[config.mk]
export PLATFORM = ihp-sg13g2
export DESIGN_NAME = fifo_write_ctrl
export DESIGN_NICKNAME = d
export VERILOG_FILES = /design/src/rtl/fifo_pkg.sv /design/src/rtl/fifo_offset_loader.sv /design/src/rtl/fifo_write_ctrl.sv
export SDC_FILE = /design/constraint.sdc
export NUM_CORES = 1
export LEC_CHECK = 0
export ABC_AREA = 1
export BUFFER_PORTS_ARGS = -buffer_cell sg13g2_buf_2
export CORE_UTILIZATION = 47
export DETAILED_ROUTE_END_ITERATION = 8
export GPL_ROUTABILITY_DRIVEN = 1
export PLACE_DENSITY = 0.76
export SYNTH_ARGS = -nofsm -noshare
export SYNTH_HDL_FRONTEND = slang
export SYNTH_SLANG_ARGS = --single-unit
[constraint.sdc]
create_clock -name WCLK -period 1.2 [get_ports WCLK]
set_input_delay 0.24 -clock WCLK [delete_from_list [all_inputs] [get_ports WCLK]]
set_output_delay 0.24 -clock WCLK [all_outputs]
set_load 0.02 [all_outputs]
[src/rtl/fifo_pkg.sv]
// rtl/fifo_pkg.sv - shared types and constants for the FIFO write-side controller
package fifo_pkg;

    localparam int FIFO_DEPTH      = 256;
    localparam int FIFO_ADDR_WIDTH = 8;
    localparam int D_WIDTH         = 9;

    typedef enum logic [2:0] {
        ST_LOAD0 = 3'd0,
        ST_LOAD1 = 3'd1,
        ST_LOAD2 = 3'd2,
        ST_LOAD3 = 3'd3,
        ST_RUN   = 3'd4,
        ST_GAP1  = 3'd5,
        ST_GAP2  = 3'd6
    } wr_state_e;

endpackage

[src/rtl/fifo_offset_loader.sv]
// rtl/fifo_offset_loader.sv - four-word WEN2 offset load sequencer
//
// Ports:
//   clk, rst_n  write clock, asynchronous active-low reset
//   start       restart the sequence (first word is issued the following cycle)
//   load_en     a load word is being issued this cycle
//   load_data   the load word: empty offset lo/hi, then full offset lo/hi
//   done        last of the four words is being issued this cycle
module fifo_offset_loader
    import fifo_pkg::*;
#(
    parameter logic [8:0] EMPTY_OFFSET = 9'd10,
    parameter logic [8:0] FULL_OFFSET  = 9'd10
) (
    input  logic               clk,
    input  logic               rst_n,
    input  logic               start,
    output logic               load_en,
    output logic [D_WIDTH-1:0] load_data,
    output logic               done
);

    logic [1:0] step_q, step_d;
    logic       busy_q, busy_d;

    always_comb begin
        step_d = step_q;
        busy_d = busy_q;
        if (start) begin
            step_d = 2'd0;
            busy_d = 1'b1;
        end else if (busy_q) begin
            step_d = step_q + 2'd1;
            if (step_q == 2'd3) begin
                busy_d = 1'b0;
            end
        end
    end

    // Out of reset the sequence is already running, since the
    // FIFO's own offset-load pointer restarts at the same moment.
    always_ff @(posedge clk or negedge rst_n) begin
        if (!rst_n) begin
            step_q <= 2'd0;
            busy_q <= 1'b1;
        end else begin
            step_q <= step_d;
            busy_q <= busy_d;
        end
    end

    always_comb begin
        load_data = '0;
        case (step_q)
            2'd0: load_data = {1'b0, EMPTY_OFFSET[7:0]};
            2'd1: load_data = {8'b0, EMPTY_OFFSET[8]};
            2'd2: load_data = {1'b0, FULL_OFFSET[7:0]};
            2'd3: load_data = {8'b0, FULL_OFFSET[8]};
            default: load_data = '0;
        endcase
    end

    assign load_en = busy_q;
    assign done    = busy_q && (step_q == 2'd3);

endmodule

[src/rtl/fifo_write_ctrl.sv]
// rtl/fifo_write_ctrl.sv - FIFO write-port controller: offset load, throttled streaming, word count
//
// Ports:
//   WCLK, RS_N         write clock, asynchronous active-low reset
//   PROG               single-cycle request to re-run the offset load
//   IN_DATA/IN_VALID/IN_READY  producer stream
//   FF, PAF            FIFO full / almost-full flags (registered, WCLK domain)
//   D, WEN1, WEN2      registered FIFO write port (enables active-low)
//   PROG_DONE          offsets loaded, block streaming
//   WR_COUNT           words written since reset, wrapping
// Optional macro FIFO_WR_PARITY_EN: D[8] of data writes carries even parity of IN_DATA[7:0].
module fifo_write_ctrl
    import fifo_pkg::*;
#(
    parameter int         DEPTH        = 256,
    parameter logic [8:0] EMPTY_OFFSET = 9'd10,
    parameter logic [8:0] FULL_OFFSET  = 9'd10,
    parameter int         CNT_WIDTH    = 16
) (
    input  logic                 WCLK,
    input  logic                 RS_N,
    input  logic                 PROG,
    input  logic [8:0]           IN_DATA,
    input  logic                 IN_VALID,
    output logic                 IN_READY,
    input  logic                 FF,
    input  logic                 PAF,
    output logic [8:0]           D,
    output logic                 WEN1,
    output logic                 WEN2,
    output logic                 PROG_DONE,
    output logic [CNT_WIDTH-1:0] WR_COUNT
);

    if (DEPTH != FIFO_DEPTH || int'(FULL_OFFSET) < 3 || int'(FULL_OFFSET) > DEPTH - 1) begin : g_bad_cfg
        $error("fifo_write_ctrl: DEPTH must match the FIFO and FULL_OFFSET must be 3..DEPTH-1");
    end

    wr_state_e            state_q, state_d;
    logic [D_WIDTH-1:0]   d_q, d_d;
    logic                 wen1_q, wen1_d;
    logic                 wen2_q, wen2_d;
    logic                 done_q, done_d;
    logic                 pend_q, pend_d;
    logic [CNT_WIDTH-1:0] cnt_q, cnt_d;

    logic                 load_start;
    logic                 load_en;
    logic                 load_done;
    logic [D_WIDTH-1:0]   load_data;
    logic [D_WIDTH-1:0]   wr_word;
    logic                 run_side;
    logic                 prog_pending;
    logic                 accept;

    fifo_offset_loader #(
        .EMPTY_OFFSET (EMPTY_OFFSET),
        .FULL_OFFSET  (FULL_OFFSET)
    ) u_loader (
        .clk       (WCLK),
        .rst_n     (RS_N),
        .start     (load_start),
        .load_en   (load_en),
        .load_data (load_data),
        .done      (load_done)
    );

`ifdef FIFO_WR_PARITY_EN
    assign wr_word = {^IN_DATA[7:0], IN_DATA[7:0]};
`else
    assign wr_word = IN_DATA;
`endif

    assign run_side = (state_q == ST_RUN) || (state_q == ST_GAP1) || (state_q == ST_GAP2);

    // A PROG arriving in the current RUN cycle already blocks the handshake,
    // so a simultaneous word is never accepted.
    assign prog_pending = pend_q || (PROG && run_side);
    assign IN_READY     = (state_q == ST_RUN) && !FF && !prog_pending;
    assign accept       = IN_VALID && IN_READY;

    always_comb begin
        state_d    = state_q;
        d_d        = d_q;
        wen1_d     = 1'b1;
        wen2_d     = 1'b1;
        pend_d     = pend_q;
        cnt_d      = cnt_q;
        load_start = 1'b0;
        done_d     = run_side;

        if (load_en) begin
            wen2_d = 1'b0;
            d_d    = load_data;
        end

        case (state_q)
            ST_LOAD0: state_d = ST_LOAD1;
            ST_LOAD1: state_d = ST_LOAD2;
            ST_LOAD2: state_d = ST_LOAD3;
            ST_LOAD3: begin
                if (load_done) begin
                    state_d = ST_RUN;
                end
            end
            ST_RUN: begin
                if (prog_pending) begin
                    state_d    = ST_LOAD0;
                    pend_d     = 1'b0;
                    load_start = 1'b1;
                end else if (accept) begin
                    d_d    = wr_word;
                    wen1_d = 1'b0;
                    cnt_d  = cnt_q + {{(CNT_WIDTH-1){1'b0}}, 1'b1};
                    // Near full, leave two idle cycles so FF is current
                    // before the next word can be accepted.
                    if (PAF) begin
                        state_d = ST_GAP1;
                    end
                end
            end
            ST_GAP1: begin
                state_d = ST_GAP2;
                pend_d  = prog_pending;
            end
            ST_GAP2: begin
                state_d = ST_RUN;
                pend_d  = prog_pending;
            end
            default: state_d = ST_LOAD0;
        endcase
    end

    always_ff @(posedge WCLK or negedge RS_N) begin
        if (!RS_N) begin
            state_q <= ST_LOAD0;
            d_q     <= '0;
            wen1_q  <= 1'b1;
            wen2_q  <= 1'b1;
            done_q  <= 1'b0;
            pend_q  <= 1'b0;
            cnt_q   <= '0;
        end else begin
            state_q <= state_d;
            d_q     <= d_d;
            wen1_q  <= wen1_d;
            wen2_q  <= wen2_d;
            done_q  <= done_d;
            pend_q  <= pend_d;
            cnt_q   <= cnt_d;
        end
    end

    assign D         = d_q;
    assign WEN1      = wen1_q;
    assign WEN2      = wen2_q;
    assign PROG_DONE = done_q;
    assign WR_COUNT  = cnt_q;

endmodule
==> impl_metrics.env <==
export IMPL_status="finished, violations left"
export IMPL_violations="negative setup slack"
export IMPL_antenna_found_initial=0
export IMPL_slew_headroom_pct=91.1
export IMPL_track_usage_pct=5.71
export IMPL_drc_errors=0
export IMPL_postCtsHoldBufs=0
export IMPL_cellLeakagePower_uw=0.152
export IMPL_powerDensity_mw_per_mm2=584
export IMPL_p_total_uw=2160
export IMPL_die_h_um=112
export IMPL_finClkSkew_ns=0.00512
export IMPL_tightest_slew_ns=0.224
export IMPL_finalWorstSetupSlack_ns=-0.00366
export IMPL_worstPathMaxFanout=2
export IMPL_cp_data_arrival_time_ns=1.31
export IMPL_cp_required_ns=1.30
export IMPL_yosysTopAreaCell="dfrbpq_1"
export IMPL_holdCritStartpoint="IN_DATA[0]"
export IMPL_drt_metal2_wl_um=2550
export IMPL_grt_max_degree=9
export IMPL_netlist_area_mm2=0.00282
export IMPL_hold_viol_final=0
export IMPL_dieArea_mm2=0.0127
export IMPL_port_buffer_count=43
export IMPL_syn_inst=158
export IMPL_metal3_length_um=2290
export IMPL_period_share_pct=100
export IMPL_period_minus_slack_ns=1.20
export IMPL_vias=1228
export IMPL_netlist_top_cells_count="dfrbpq_1 (35), inv_1 (27), nand2_1 (20)"
export IMPL_final_core_util_pct=63.6
export IMPL_synth_area_leaders="dfrbpq_1 (61%), inv_1 (5.2%), nand2_1 (5.1%)"
export IMPL_grt_pass1_wl_um=7940
export IMPL_cts_made_buffers=9
export IMPL_nets=256
export IMPL_maxCapViolations=0
export IMPL_metal4_length_um=17
export IMPL_crit_start="WR_COUNT[0]"
export IMPL_irDropWorstVdd_mv=4.58
export IMPL_cp_top_family="simple AND/OR/NAND/NOR gates"
export IMPL_ant_nets=0
export IMPL_area_growth_pct=30.9
export IMPL_h_tree_depth=3
export IMPL_timing_worst_setup_path_type="reg -> reg"
export IMPL_gp_congestion=0.516
export IMPL_routed_via_density=4.99
export IMPL_fp_dieW_um=112
export IMPL_cts_tree="done"
export IMPL_grt_overflow_total=0
export IMPL_rsz0062_at_grt="yes"
export IMPL_wl_per_cell_um=19.8
export IMPL_yosys_most_used_dff="dfrbpq_1"
export IMPL_drive_gt1_share_pct=35.4
export IMPL_wl_um=4860
export IMPL_insertion_delay_ns=0.22
export IMPL_top_layer="Metal4"
export IMPL_path_cells="nand2_2, nor3_2, nand4_1, nor3_1, nand3_1, nor3_2, nand3_1, xnor2_1"
export IMPL_reg2reg_from="WR_COUNT[0]"
export IMPL_max_freq_mhz=831
export IMPL_antenna_cells=0
export IMPL_syn_nets=173
export IMPL_cts_root_buf="buf_4"
export IMPL_place_hpwl_um=3780
export IMPL_ys_types=25
export IMPL_cts_sinks=35
export IMPL_drv_fanout=0
export IMPL_ctsLongestPathBuffers=2
export IMPL_crit_slowest_cell="dfrbpq_2"
export IMPL_final_cells=246
export IMPL_max_stage_delay_ns=0.19
export IMPL_synth_most_common_cell="dfrbpq_1"
export IMPL_post_place_ws_ns=-0.0924
export IMPL_hold_class="in -> reg"
export IMPL_synth_top_area_share_pct=60.8
export IMPL_drt_pass1_iterations=4
export IMPL_nWellTaps=0
export IMPL_syn_avg_cell_area_um2=17.9
export IMPL_setup_violations=1
export IMPL_seq_area_frac_synth_pct=60.8
export IMPL_crit_path_end_kind="flop"
export IMPL_startpoint_type="flop"
export IMPL_io_pins=44
export IMPL_drv_slew=0
export IMPL_rows=20
export IMPL_core_area_mm2=0.00581
export IMPL_cts_clk_slew_worst_paths_ns=0.04
export IMPL_place_inst=225
export IMPL_drt_iter0_markers=57
export IMPL_fin_setup_tns_ns=-0.00366
export IMPL_ys_warn_count=1
export IMPL_path_buf_inv=0
export IMPL_synth_seq_cells=35
export IMPL_grt_pass1_vias=1337
export IMPL_start_util_pct=48.6
## through the flow
step                      hold slack, ns  instance area, um2
final                              0.195                3690
after global routing               0.171                3690
after global placement             0.277                3410
after floorplan                    0.278                2830
after detailed placement           0.280                3410
after CTS                          0.189                3610
## worst paths after layout
path,end,slack (ns),cells past startpoint
min in group asynchronous,WR_COUNT[13],0.23,1
min reg2reg,D[7],0.29,2
max reg2reg,WR_COUNT[15],-0.004,8
max in group asynchronous,D[2],0.68,2
max,WR_COUNT[15],-0.004,8
min,D[0],0.19,3
## kinds of logic (layout without fill, tap and decap cells)
logic type,Yosys count,in the layout,share of synthesized area (%)
xor gates and xnor gates,14,14,7.20
and+or+nand+nor,55,55,17.2
buffers and inverters,33,121,7.59
DFF,35,35,60.8
AOI/OAI and AO/OA,21,21,7.27
## final cells by class
cell class              count  area (um2)
clock buffers              11         145
clock inverters             5        27.2
fillers                   305        2110
inverters                  30         174
multi-input cells          90         927
flip-flops and latches     35        1720
repair buffers             75         695
## state kept, by name, indices dropped and copies added (netlist names)
register          flops
PROG_DONE             1
WEN2                  1
u_loader.load_en      1
u_loader.step_q       2
state_q               3
WEN1                  1
D                     9
WR_COUNT             16
pend_q                1
## power by group
group / internal, uW / switching (uW)
sequential: 1540 / 0
clock: 306 / 280
combinational: 14.8 / 21.0
## cells in the final DEF, fill, tap and decap left out, drive strengths merged
cell type,netlist,routed
buf,3,86
nand3b,1,1
nor4,1,1
xnor2,10,10
nand4,1,1
nand2,26,26
dfrbpq,35,35
o21ai,10,10
inv,30,35
xor2,4,4
nor2b,2,2
a21o,1,1
nor3,6,6
nor2,10,10
nand3,7,7
a21oi,10,10
and2,1,1
## per-layer routing
metal	track usage [%]	up-vias
Metal2	13.5	532
Metal3	9.77	8
Metal1	-	688
Metal4	0	0
Metal5	0	-
## worst min-delay path: cells and delay by family
kind	cells	cell delay [ns]
buffers and inverters	2	0.09
AO/OA/AOI/OAI	1	0.06
## timing repair
| item | 4_1_cts | 5_1_grt |
|---|---|---|
| pin swaps | 1 | 4 |
| resized for setup | 3 | 12 |
| setup endpoints to repair | 3 | 23 |
| setup buffers | 2 | 3 |
Note: power is estimated with default switching activity, not from simulation.
